$ cat src/rtl/load_store_unit_if.sv
// Core-side request/writeback and data-memory strobe signals of the load/store unit.
// The slave modport is the unit's view; the master modport is the core/memory side.
interface load_store_unit_if #(
  parameter int DATA_W = 16,
  parameter int ADDR_W = 6,
  parameter int REG_W  = 3
);
  logic              req;
  logic              is_load;
  logic              is_store;
  logic [15:0]       addr;
  logic [DATA_W-1:0] store_data;
  logic [REG_W-1:0]  dest_reg;
  logic              busy;
  logic              wb_valid;
  logic [DATA_W-1:0] wb_data;
  logic [REG_W-1:0]  wb_reg;
  logic              st_ack;
  logic              fault;
  logic              mem_wr_en;
  logic              mem_rd_en;
  logic [ADDR_W-1:0] mem_address;
  logic [DATA_W-1:0] mem_data_in;
  logic [DATA_W-1:0] mem_data_out;

  modport slave (
    input  req, is_load, is_store, addr, store_data, dest_reg, mem_data_out,
    output busy, wb_valid, wb_data, wb_reg, st_ack, fault,
           mem_wr_en, mem_rd_en, mem_address, mem_data_in
  );

  modport master (
    output req, is_load, is_store, addr, store_data, dest_reg, mem_data_out,
    input  busy, wb_valid, wb_data, wb_reg, st_ack, fault,
           mem_wr_en, mem_rd_en, mem_address, mem_data_in
  );
endinterface

$ cat src/rtl/load_store_unit.sv
// Single-outstanding load/store unit: range-checks the effective address, strobes a
// registered-read data memory for one cycle, and returns load data with its register tag.
//
// state   | meaning
// IDLE    | waiting for req; faults are reported without leaving IDLE
// ISSUE   | one memory strobe is high this cycle
// CAPTURE | load data is on mem_data_out; written back at the next edge
module load_store_unit #(
  parameter int DATA_W = 16,
  parameter int ADDR_W = 6,
  parameter int REG_W  = 3
) (
  input  logic              clk,
  input  logic              rst,
  load_store_unit_if.slave  bus
);
  typedef enum logic [1:0] {IDLE, ISSUE, CAPTURE} state_t;

  state_t            state_q, state_d;
  logic              busy_q, busy_d;
  logic              mem_wr_en_q, mem_wr_en_d;
  logic              mem_rd_en_q, mem_rd_en_d;
  logic [ADDR_W-1:0] mem_address_q, mem_address_d;
  logic [DATA_W-1:0] mem_data_in_q, mem_data_in_d;
  logic [REG_W-1:0]  tag_q, tag_d;
  logic              wb_valid_q, wb_valid_d;
  logic [DATA_W-1:0] wb_data_q, wb_data_d;
  logic [REG_W-1:0]  wb_reg_q, wb_reg_d;
  logic              st_ack_q, st_ack_d;
  logic              fault_q, fault_d;

  logic accept, range_ok, enc_ok;

  assign accept   = bus.req && !busy_q;
  assign range_ok = (bus.addr[15:ADDR_W] == '0);
  assign enc_ok   = bus.is_load ^ bus.is_store;

  always_comb begin
    state_d       = state_q;
    mem_wr_en_d   = 1'b0;
    mem_rd_en_d   = 1'b0;
    mem_address_d = mem_address_q;
    mem_data_in_d = mem_data_in_q;
    tag_d         = tag_q;
    wb_valid_d    = 1'b0;
    wb_data_d     = wb_data_q;
    wb_reg_d      = wb_reg_q;
    st_ack_d      = 1'b0;
    fault_d       = 1'b0;

    case (state_q)
      IDLE: begin
        if (accept) begin
          if (!range_ok || !enc_ok) begin
            fault_d = 1'b1;
          end else begin
            mem_address_d = bus.addr[ADDR_W-1:0];
            mem_data_in_d = bus.store_data;
            tag_d         = bus.dest_reg;
            mem_wr_en_d   = bus.is_store;
            mem_rd_en_d   = bus.is_load;
            state_d       = ISSUE;
          end
        end
      end
      ISSUE: begin
        // The write strobe still being high tells us which kind of access is in flight.
        if (mem_wr_en_q) begin
          st_ack_d = 1'b1;
          state_d  = IDLE;
        end else begin
          state_d = CAPTURE;
        end
      end
      CAPTURE: begin
        wb_valid_d = 1'b1;
        wb_data_d  = bus.mem_data_out;
        wb_reg_d   = tag_q;
        state_d    = IDLE;
      end
      default: state_d = IDLE;
    endcase

    busy_d = (state_d != IDLE);
  end

  always_ff @(posedge clk or posedge rst) begin
    if (rst) begin
      state_q       <= IDLE;
      busy_q        <= 1'b0;
      mem_wr_en_q   <= 1'b0;
      mem_rd_en_q   <= 1'b0;
      mem_address_q <= '0;
      mem_data_in_q <= '0;
      tag_q         <= '0;
      wb_valid_q    <= 1'b0;
      wb_data_q     <= '0;
      wb_reg_q      <= '0;
      st_ack_q      <= 1'b0;
      fault_q       <= 1'b0;
    end else begin
      state_q       <= state_d;
      busy_q        <= busy_d;
      mem_wr_en_q   <= mem_wr_en_d;
      mem_rd_en_q   <= mem_rd_en_d;
      mem_address_q <= mem_address_d;
      mem_data_in_q <= mem_data_in_d;
      tag_q         <= tag_d;
      wb_valid_q    <= wb_valid_d;
      wb_data_q     <= wb_data_d;
      wb_reg_q      <= wb_reg_d;
      st_ack_q      <= st_ack_d;
      fault_q       <= fault_d;
    end
  end

  assign bus.busy        = busy_q;
  assign bus.mem_wr_en   = mem_wr_en_q;
  assign bus.mem_rd_en   = mem_rd_en_q;
  assign bus.mem_address = mem_address_q;
  assign bus.mem_data_in = mem_data_in_q;
  assign bus.wb_valid    = wb_valid_q;
  assign bus.wb_data     = wb_data_q;
  assign bus.wb_reg      = wb_reg_q;
  assign bus.st_ack      = st_ack_q;
  assign bus.fault       = fault_q;
endmodule

$ cat src/flat_wrapper.sv
// flat-port wrapper written by rule: the top's interface ports become plain ports
module load_store_unit_flat 
#(
  parameter int DATA_W = 16,
  parameter int ADDR_W = 6,
  parameter int REG_W  = 3
)
  (clk, rst, bus_req, bus_is_load, bus_is_store, bus_addr, bus_store_data, bus_dest_reg, bus_mem_data_out, bus_busy, bus_wb_valid, bus_wb_data, bus_wb_reg, bus_st_ack, bus_fault, bus_mem_wr_en, bus_mem_rd_en, bus_mem_address, bus_mem_data_in);
  load_store_unit_if #(.DATA_W(DATA_W), .ADDR_W(ADDR_W), .REG_W(REG_W)) bus_i ();
  input  logic clk;
  input  logic rst;
  input wire logic [$bits(bus_i.req)-1:0] bus_req;
  input wire logic [$bits(bus_i.is_load)-1:0] bus_is_load;
  input wire logic [$bits(bus_i.is_store)-1:0] bus_is_store;
  input wire logic [$bits(bus_i.addr)-1:0] bus_addr;
  input wire logic [$bits(bus_i.store_data)-1:0] bus_store_data;
  input wire logic [$bits(bus_i.dest_reg)-1:0] bus_dest_reg;
  input wire logic [$bits(bus_i.mem_data_out)-1:0] bus_mem_data_out;
  output wire logic [$bits(bus_i.busy)-1:0] bus_busy;
  output wire logic [$bits(bus_i.wb_valid)-1:0] bus_wb_valid;
  output wire logic [$bits(bus_i.wb_data)-1:0] bus_wb_data;
  output wire logic [$bits(bus_i.wb_reg)-1:0] bus_wb_reg;
  output wire logic [$bits(bus_i.st_ack)-1:0] bus_st_ack;
  output wire logic [$bits(bus_i.fault)-1:0] bus_fault;
  output wire logic [$bits(bus_i.mem_wr_en)-1:0] bus_mem_wr_en;
  output wire logic [$bits(bus_i.mem_rd_en)-1:0] bus_mem_rd_en;
  output wire logic [$bits(bus_i.mem_address)-1:0] bus_mem_address;
  output wire logic [$bits(bus_i.mem_data_in)-1:0] bus_mem_data_in;
  assign bus_i.req = bus_req;
  assign bus_i.is_load = bus_is_load;
  assign bus_i.is_store = bus_is_store;
  assign bus_i.addr = bus_addr;
  assign bus_i.store_data = bus_store_data;
  assign bus_i.dest_reg = bus_dest_reg;
  assign bus_i.mem_data_out = bus_mem_data_out;
  assign bus_busy = bus_i.busy;
  assign bus_wb_valid = bus_i.wb_valid;
  assign bus_wb_data = bus_i.wb_data;
  assign bus_wb_reg = bus_i.wb_reg;
  assign bus_st_ack = bus_i.st_ack;
  assign bus_fault = bus_i.fault;
  assign bus_mem_wr_en = bus_i.mem_wr_en;
  assign bus_mem_rd_en = bus_i.mem_rd_en;
  assign bus_mem_address = bus_i.mem_address;
  assign bus_mem_data_in = bus_i.mem_data_in;
  load_store_unit #(.DATA_W(DATA_W), .ADDR_W(ADDR_W), .REG_W(REG_W)) u_core (.clk(clk), .rst(rst), .bus(bus_i));
endmodule
$ cat config.mk
export PLATFORM = asap7
export DESIGN_NAME = load_store_unit_flat
export DESIGN_NICKNAME = d
export VERILOG_FILES = /design/src/rtl/load_store_unit_if.sv /design/src/rtl/load_store_unit.sv /design/src/flat_wrapper.sv
export SDC_FILE = /design/constraint.sdc
export NUM_CORES = 1
export LEC_CHECK = 0
export BUFFER_PORTS_ARGS = -buffer_cell BUFx2_ASAP7_75t_R
export CAP_MARGIN = 25
export CORE_AREA = 1 1 10.3 9.6
export CORNER = TC
export DETAILED_ROUTE_END_ITERATION = 10
export DIE_AREA = 0 0 11.3 10.6
export GPL_ROUTABILITY_DRIVEN = 1
export PLACE_DENSITY = 0.76
export RECOVER_POWER = 25
export SLEW_MARGIN = 5
export SYNTH_ARGS = -nofsm -noshare
export SYNTH_HDL_FRONTEND = slang
export SYNTH_SLANG_ARGS = --single-unit
$ cat constraint.sdc
# times in ps, capacitances in fF
create_clock -name clk -period 251 [get_ports clk]
set_clock_uncertainty 5 [all_clocks]
set_input_delay 50.2 -clock clk [delete_from_list [all_inputs] [get_ports clk]]
set_output_delay 50.2 -clock clk [all_outputs]
set_load 1 [all_outputs]
==> out/summary.log, run 1 <==
[placed_design] Port-buffer cells 102
[global_route] vias in the first global route 2404
[finish] highest-count cells in the layout ignoring fill and taps 115 x BUFx2, 52 x DFFASRHQNx1, 52 x TIEHIx1, 50 x INVx1, 44 x OA21x2
[floorplanning] Core Box Area 77.29 sq um
[logic_synthesis] fraction of the yosys area taken by sequential cells 58.53%
[clock_tree] number of CTS-inserted buffers 5
[global_route] first-pass GRT wire length 1.096 mm
[route] DRT antenna net count 0
[logic_synthesis] count of mapped cells out of synthesis 221
[global_route] largest net degree at the start of global routing 32
[floorplanning] Die Width 11.30 microns
[route] wire length the detailed router placed on M2 251 microns
[finish] net count reported at finish 437
[finish] fraction of layout instances using a drive strength above 1 46.07%
[logic_synthesis] synthesized cell area 33.68 sq um
[timing] RSZ-0062 raised after global routing no
[global_route] global routing usage summed across all routing layers 7.161%
[worst_setup_path] launch point of the worst reg-to-reg path u_core.state_q[0]$_DFF_PP0_
[timing] slew at the pin with the worst max-slew slack 180.8 ps
[power] switching portion of total power 33.26%
[worst_setup_path] worst setup path category reg2reg
[worst_setup_path] CP max FO 26
[run_status] status finished clean
[floorplanning] initial core utilization 43.58%
[logic_synthesis] Synth cell types 21
[placed_design] Post-Place Cell Area 44.32 sq um
[clock_tree] Clk pin slew, worst setup/hold paths 48 ps
[power] cell leakage power 0.03664 uW
[clock_tree] post-CTS repair timing setup buffer count 0
[timing] normalized max-slew margin 43.50%
[timing] Final Hold Fails 0
[worst_setup_path] CP Capture Type flip-flop
[global_route] total congestion overflow 0
[floorplanning] total number of placement rows 31
[power] Gate power share 14.6%
[finish] Diodes inserted 0
[route] routed wl M3 324 microns
[timing] max frequency 4.045 GHz
[logic_synthesis] number of register bits inferred by synthesis 52
[worst_setup_path] CP startpoint kind flip-flop
[finish] leading cell type in the layout, fill and taps excluded BUFx2
[timing] final critical-path required period 247.2 ps
[hold_path] startpoint of the most critical hold path bus_dest_reg[2]
[timing] final sum of negative setup slack 0 ps
[clock_tree] clock latency on the worst-skew pair 57 ps
[hold_path] Hold Path Class in2reg
[floorplanning] Die H 10.60 microns
[power] cell internal power dissipation 205.1 uW
[route] post-DR wirelength/cell 1.579 microns
[clock_tree] worst-case clock buffer depth 2
[timing] setup ws final 3.805 ps
[clock_tree] CTS HTree Levels 2
[route] DRC Markers 0
[hold_path] hold worst-path end u_core.tag_q[2]$_DFFE_PP0P_
[floorplanning] floorplan die area 119.8 sq um
[route] number of iterations in the first detailed-routing pass 2
[placed_design] detailed placement HPWL 531.2 microns
[finish] post-route core utilization 59.39%
[finish] area of all placed cells without fillers 45.90 sq um
[placed_design] routability-driven placement congestion ratio 0.5397
[logic_synthesis] Synth Warn # 1
[power] sequential power share 46.8%
[route] routed vias 2477
[clock_tree] clock tree from TritonCTS built
[timing] final worst path period share 98.48%
[timing] total count of max-transition violations in the final report 0
[route] via count normalized by instance count 5.579
[finish] area overhead of the layout relative to synthesis 36.28%
[route] total detailed-routing wirelength 701 microns
[route] number of DRC violations after detailed-routing iteration 0 30
[timing] final setup fails 0
[power] proportion of power drawn by the clock network 38.6%
[power] power density cells 6696 mW/mm^2
[floorplanning] I/O pin count 103
[placed_design] post-placement worst setup slack -7.314 ps
[worst_setup_path] required time worst endpoint 301 ps
[worst_setup_path] worst reg2reg setup slack 4 ps
[worst_setup_path] capturing point of the worst reg2reg path u_core.bus.mem_data_in[15]$_DFFE_PP0P_
[route] Routed M4 length 88 microns
[clock_tree] clock tree root driver cell BUFx2
[timing] worst hold-check slack 17.80 ps
[clock_tree] CTS sink cnt 52
[logic_synthesis] Avg Inst Size Synth 0.1524 sq um
[worst_setup_path] CP arrival 297 ps
[job] total of max-cap violations 0
[hold_path] Hold Crit Depth 3
[power] peak supply drop 0.002564 V
[worst_setup_path] number of cells on the worst reg-to-reg path 5
[power] Switch Pwr 102.2 uW
## area by class of cell
type / instances / area (sq um)
multi-input cells: 105 / 10.53
repair buffers: 114 / 8.602
clock inverters: 2 / 0.1604
inverters: 51 / 2.245
flip-flops and latches: 52 / 19.71
tie cells: 52 / 2.274
fillers: 405 / 31.39
clock buffers: 6 / 0.5686
well taps: 62 / 1.808
## cell families after synthesis
group           after synthesis  synth area share [%]
simple gates                 56                 15.45
xor+xnor                      1                0.5195
buf+inv                      64                 11.00
compound gates               47                 14.37
flops                        52                 58.53
other cells                   1                0.1299
## Yosys cell counts, drive strengths merged
library cell	number	area, sq um
XNOR2	1	0.1750
OA21	44	4.491
OR3	39	3.412
INV	51	2.245
AND5	1	0.1166
OR4	3	0.3062
BUF	13	1.458
NOR3	1	0.2916
OAI21	3	0.3499
AND3	2	0.1750
NAND2	3	0.2624
DFFASRHQN	52	19.71
AND2	3	0.2624
OR2	3	0.2624
TIEHI	1	0.04374
OR5	1	0.1166
## how the worst max path moves through the flow
stage	slack, ps	end	cells past startpoint	startpoint
4_1_cts	-1	u_core.bus.mem_address[2]$_DFFE_PP0P_	4	u_core.bus.busy$_DFF_PP0_
5_1_grt	1	u_core.bus.mem_data_in[0]$_DFFE_PP0P_	5	u_core.bus.busy$_DFF_PP0_
6_report	4	u_core.bus.mem_data_in[15]$_DFFE_PP0P_	5	u_core.state_q[0]$_DFF_PP0_
3_5_place_dp	-7	u_core.tag_q[0]$_DFFE_PP0P_	6	bus_addr[12]
3_3_place_gp	-4	u_core.tag_q[1]$_DFFE_PP0P_	6	bus_addr[12]
2_1_floorplan	1	u_core.bus.mem_address[0]$_DFFE_PP0P_	6	u_core.state_q[0]$_DFF_PP0_
## power by group through the flow
stage / logic, uW / registers (uW) / clock network, uW
after floorplan: 20.5 / 150 / 0
after global placement: 41.6 / 150 / 0
after detailed placement: 42.0 / 150 / 0
after CTS: 43.2 / 144 / 121
after global routing: 47.4 / 144 / 128
final: 44.8 / 144 / 119
## per-stage QoR
stage,total power [uW],instances
after floorplan,170.1,272
after global placement,191.2,428
after detailed placement,191.7,428
after CTS,308.2,440
after global routing,319.3,444
final,307.3,444
## what timing repair did
action,4_1_cts,5_1_grt
gates resized for setup,0,3
gates cloned,0,1
hold buffers,4,3
pin swaps,1,0
hold endpoints to repair,6,3
setup endpoints to repair,13,24
## worst max-delay path: stages, from the launching register on
cell and delay, ps:
DFFASRHQNx1 76, INVx2 12, OR4x2 59, BUFx12f 30, OR3x1 35, OA21x2 18
## routing by layer
| metal | part of all wire (%) | vias to the layer above | track usage [%] |
|---|---|---|---|
| M2 | 36 | 1304 | 14.87 |
| M1 | - | 964 | - |
| M4 | 13 | 49 | 3.800 |
| M6 | 0 | 0 | 0 |
| M5 | 5.3 | 0 | 2.802 |
| M7 | 0 | - | 0 |
| M3 | 46 | 160 | 13.89 |
(Power assumes the default switching activity.)
==> run 2, diff against run 1 <==
Settings changed: BUFFER_PORTS_ARGS -buffer_cell BUFx2_ASAP7_75t_R to not set, CORE_AREA 1 1 10.3 9.6 to 1 1 9.3 8.7, DIE_AREA 0 0 11.3 10.6 to 0 0 10.3 9.7, DONT_BUFFER_PORTS set to 1, PLACE_DENSITY 0.76 to 0.75.
==> run 2 against run 1 <==
Against the previous run:
- register-to-register slack gained 7 ps
- clock power is essentially flat
- cell count shrank 20%
- highest routed layer unchanged
==> out/summary.log, run 2 (synthesis results as in run 1) <==
[clock_tree] clock tree from TritonCTS built
[worst_setup_path] endpoint of the worst setup timing path u_core.bus.mem_address[5]$_DFFE_PP0P_
[global_route] vias in the first global route 2006
[worst_setup_path] CP Capture Type flip-flop
[power] proportion of power drawn by the clock network 40.2%
[worst_setup_path] worst stage delay on the critical path 68 ps
[power] power density cells 7346 mW/mm^2
[global_route] first-pass GRT wire length 965 microns
[clock_tree] CTS sink cnt 52
[timing] normalized max-slew margin 57.45%
[floorplanning] Die H 9.700 microns
[route] post-DR wirelength/cell 1.807 microns
[worst_setup_path] capturing point of the worst reg2reg path u_core.bus.mem_address[5]$_DFFE_PP0P_
[finish] net count reported at finish 352
[timing] total count of max-transition violations in the final report 0
[worst_setup_path] number of cells on the worst reg-to-reg path 5
[route] via count normalized by instance count 6.329
[worst_setup_path] master of the slowest instance on the critical path DFFASRHQNx1
[global_route] largest net degree at the start of global routing 34
[placed_design] Port-buffer cells 0
[power] sequential power share 49.5%
[timing] final worst path period share 95.54%
[clock_tree] clock tree root driver cell BUFx2
[power] cell leakage power 0.02824 uW
[power] cell internal power dissipation 194.3 uW
[timing] slew at the pin with the worst max-slew slack 136.2 ps
[worst_setup_path] CP delay by family, top simple AND/OR/NAND/NOR gates
[finish] fraction of layout instances using a drive strength above 1 30.64%
[timing] final critical-path required period 239.8 ps
[floorplanning] total number of placement rows 28
[finish] area overhead of the layout relative to synthesis 17.45%
[finish] Diodes inserted 0
[floorplanning] Die Width 10.30 microns
[worst_setup_path] CP max FO 26
[timing] Final Hold Fails 0
[worst_setup_path] required time worst endpoint 301 ps
[floorplanning] I/O pin count 103
[hold_path] Hold Path Class in2reg
[power] switching portion of total power 33.12%
[timing] final setup fails 0
[route] DRT antenna net count 0
[route] number of iterations in the first detailed-routing pass 4
[route] total detailed-routing wirelength 638 microns
[clock_tree] Clk pin slew, worst setup/hold paths 47 ps
[worst_setup_path] critical path depth in cells 5
[timing] RSZ-0062 raised after global routing no
[worst_setup_path] Setup crit start u_core.bus.busy$_DFF_PP0_
[worst_setup_path] launch point of the worst reg-to-reg path u_core.bus.busy$_DFF_PP0_
[job] total of max-cap violations 0
[placed_design] post-placement worst setup slack 5.525 ps
[global_route] total congestion overflow 0
[power] Switch Pwr 96.22 uW
[floorplanning] floorplan die area 99.91 sq um
[placed_design] detailed placement HPWL 457.7 microns
[worst_setup_path] worst setup path category reg2reg
[worst_setup_path] cells along the critical path INVx1 -> OR4x2 -> BUFx12f -> OR3x1 -> OA21x2
[worst_setup_path] worst reg2reg setup slack 11 ps
[route] routed vias 2234
[timing] setup ws final 11.19 ps
[floorplanning] Core Box Area 62.46 sq um
[floorplanning] initial core utilization 53.92%
[finish] post-route core utilization 63.33%
[clock_tree] clock latency on the worst-skew pair 57 ps
[worst_setup_path] CP startpoint kind flip-flop
[timing] max frequency 4.170 GHz
[run_status] status finished clean
[worst_setup_path] CP arrival 290 ps
[clock_tree] number of CTS-inserted buffers 5
[route] number of DRC violations after detailed-routing iteration 0 58
[power] peak supply drop 0.002054 V
[worst_setup_path] worst path buffer plus inverter count 2
[finish] highest-count cells in the layout ignoring fill and taps 52 x DFFASRHQNx1, 52 x TIEHIx1, 50 x INVx1, 44 x OA21x2, 39 x OR3x1
[power] Gate power share 10.3%
[clock_tree] CTS HTree Levels 2
[clock_tree] worst-case clock buffer depth 2
[global_route] global routing usage summed across all routing layers 7.542%
[placed_design] routability-driven placement congestion ratio 0.5299
[route] DRC Markers 0
==> run 2: worst min-delay path by stage <==
stage	startpoint	end	cells after the start
finish	bus_store_data[6]	u_core.bus.mem_data_in[6]$_DFFE_PP0P_	2
global placement	rst	u_core.bus.wb_valid$_DFF_PP0_	1
global route	bus_req	u_core.bus.fault$_DFF_PP0_	2
floorplan	bus_is_load	u_core.bus.mem_rd_en$_DFF_PP0_	1
detailed placement	rst	u_core.bus.wb_valid$_DFF_PP0_	1
CTS	bus_store_data[6]	u_core.bus.mem_data_in[6]$_DFFE_PP0P_	2
==> run 2: power groups by stage <==
| stage | clock network, uW | registers [uW] | logic [uW] |
|---|---|---|---|
| 2_1_floorplan | 0 | 150 | 20.5 |
| 3_3_place_gp | 0 | 150 | 22.8 |
| 3_5_place_dp | 0 | 150 | 22.9 |
| 4_1_cts | 119 | 144 | 26.5 |
| 5_1_grt | 125 | 144 | 31.9 |
| 6_report | 117 | 144 | 29.8 |
==> run 2: layer usage <==
layer  vias up  GRT usage, %  wire (microns)
M3         212         13.41             277
M7           -             0               0
M2        1172         16.17             212
M4          55         4.600             104
M1         795             -               -
M5           0         3.391              42
M6           0             0               0
==> run 2: final cells by class <==
class | instances | area (sq um)
Tap cell | 56 | 1.633
Multi-Input combinational cell | 105 | 10.53
Clock buffer | 6 | 0.5686
Clock inverter | 2 | 0.1604
Sequential cell | 52 | 19.71
Timing Repair Buffer | 29 | 2.435
Tie cell | 52 | 2.274
Fill cell | 337 | 22.91
Inverter | 51 | 2.245
==> run 2: timing repair <==
action / CTS / global route
pin swaps: 2 / 1
gates resized for setup: 0 / 3
gates cloned: 0 / 1
setup buffers: 0 / 0
endpoints found under the hold margin: 25 / 9
endpoints found under the setup margin: 15 / 25
hold buffers: 13 / 9
==> run 2: worst reg2reg max path, stage delays in order, from the launching register on <==
cell and delay (ps):
DFFASRHQNx1 68, INVx1 14, OR4x2 63, BUFx12f 33
OR3x1 36, OA21x2 18
==> run 2: metrics by stage <==
step           power [uW]  area [sq um]  hold slack, ps  cells  setup TNS (ps)
2_1_floorplan       170.1         35.91           51.99    272               0
3_3_place_gp        172.4         36.89           47.87    322               0
3_5_place_dp        172.5         36.89           47.89    322               0
4_1_cts             289.4         38.56           1.875    343          -23.99
5_1_grt             300.8         39.56          0.1764    353               0
6_report            290.6         39.56           2.804    353               0
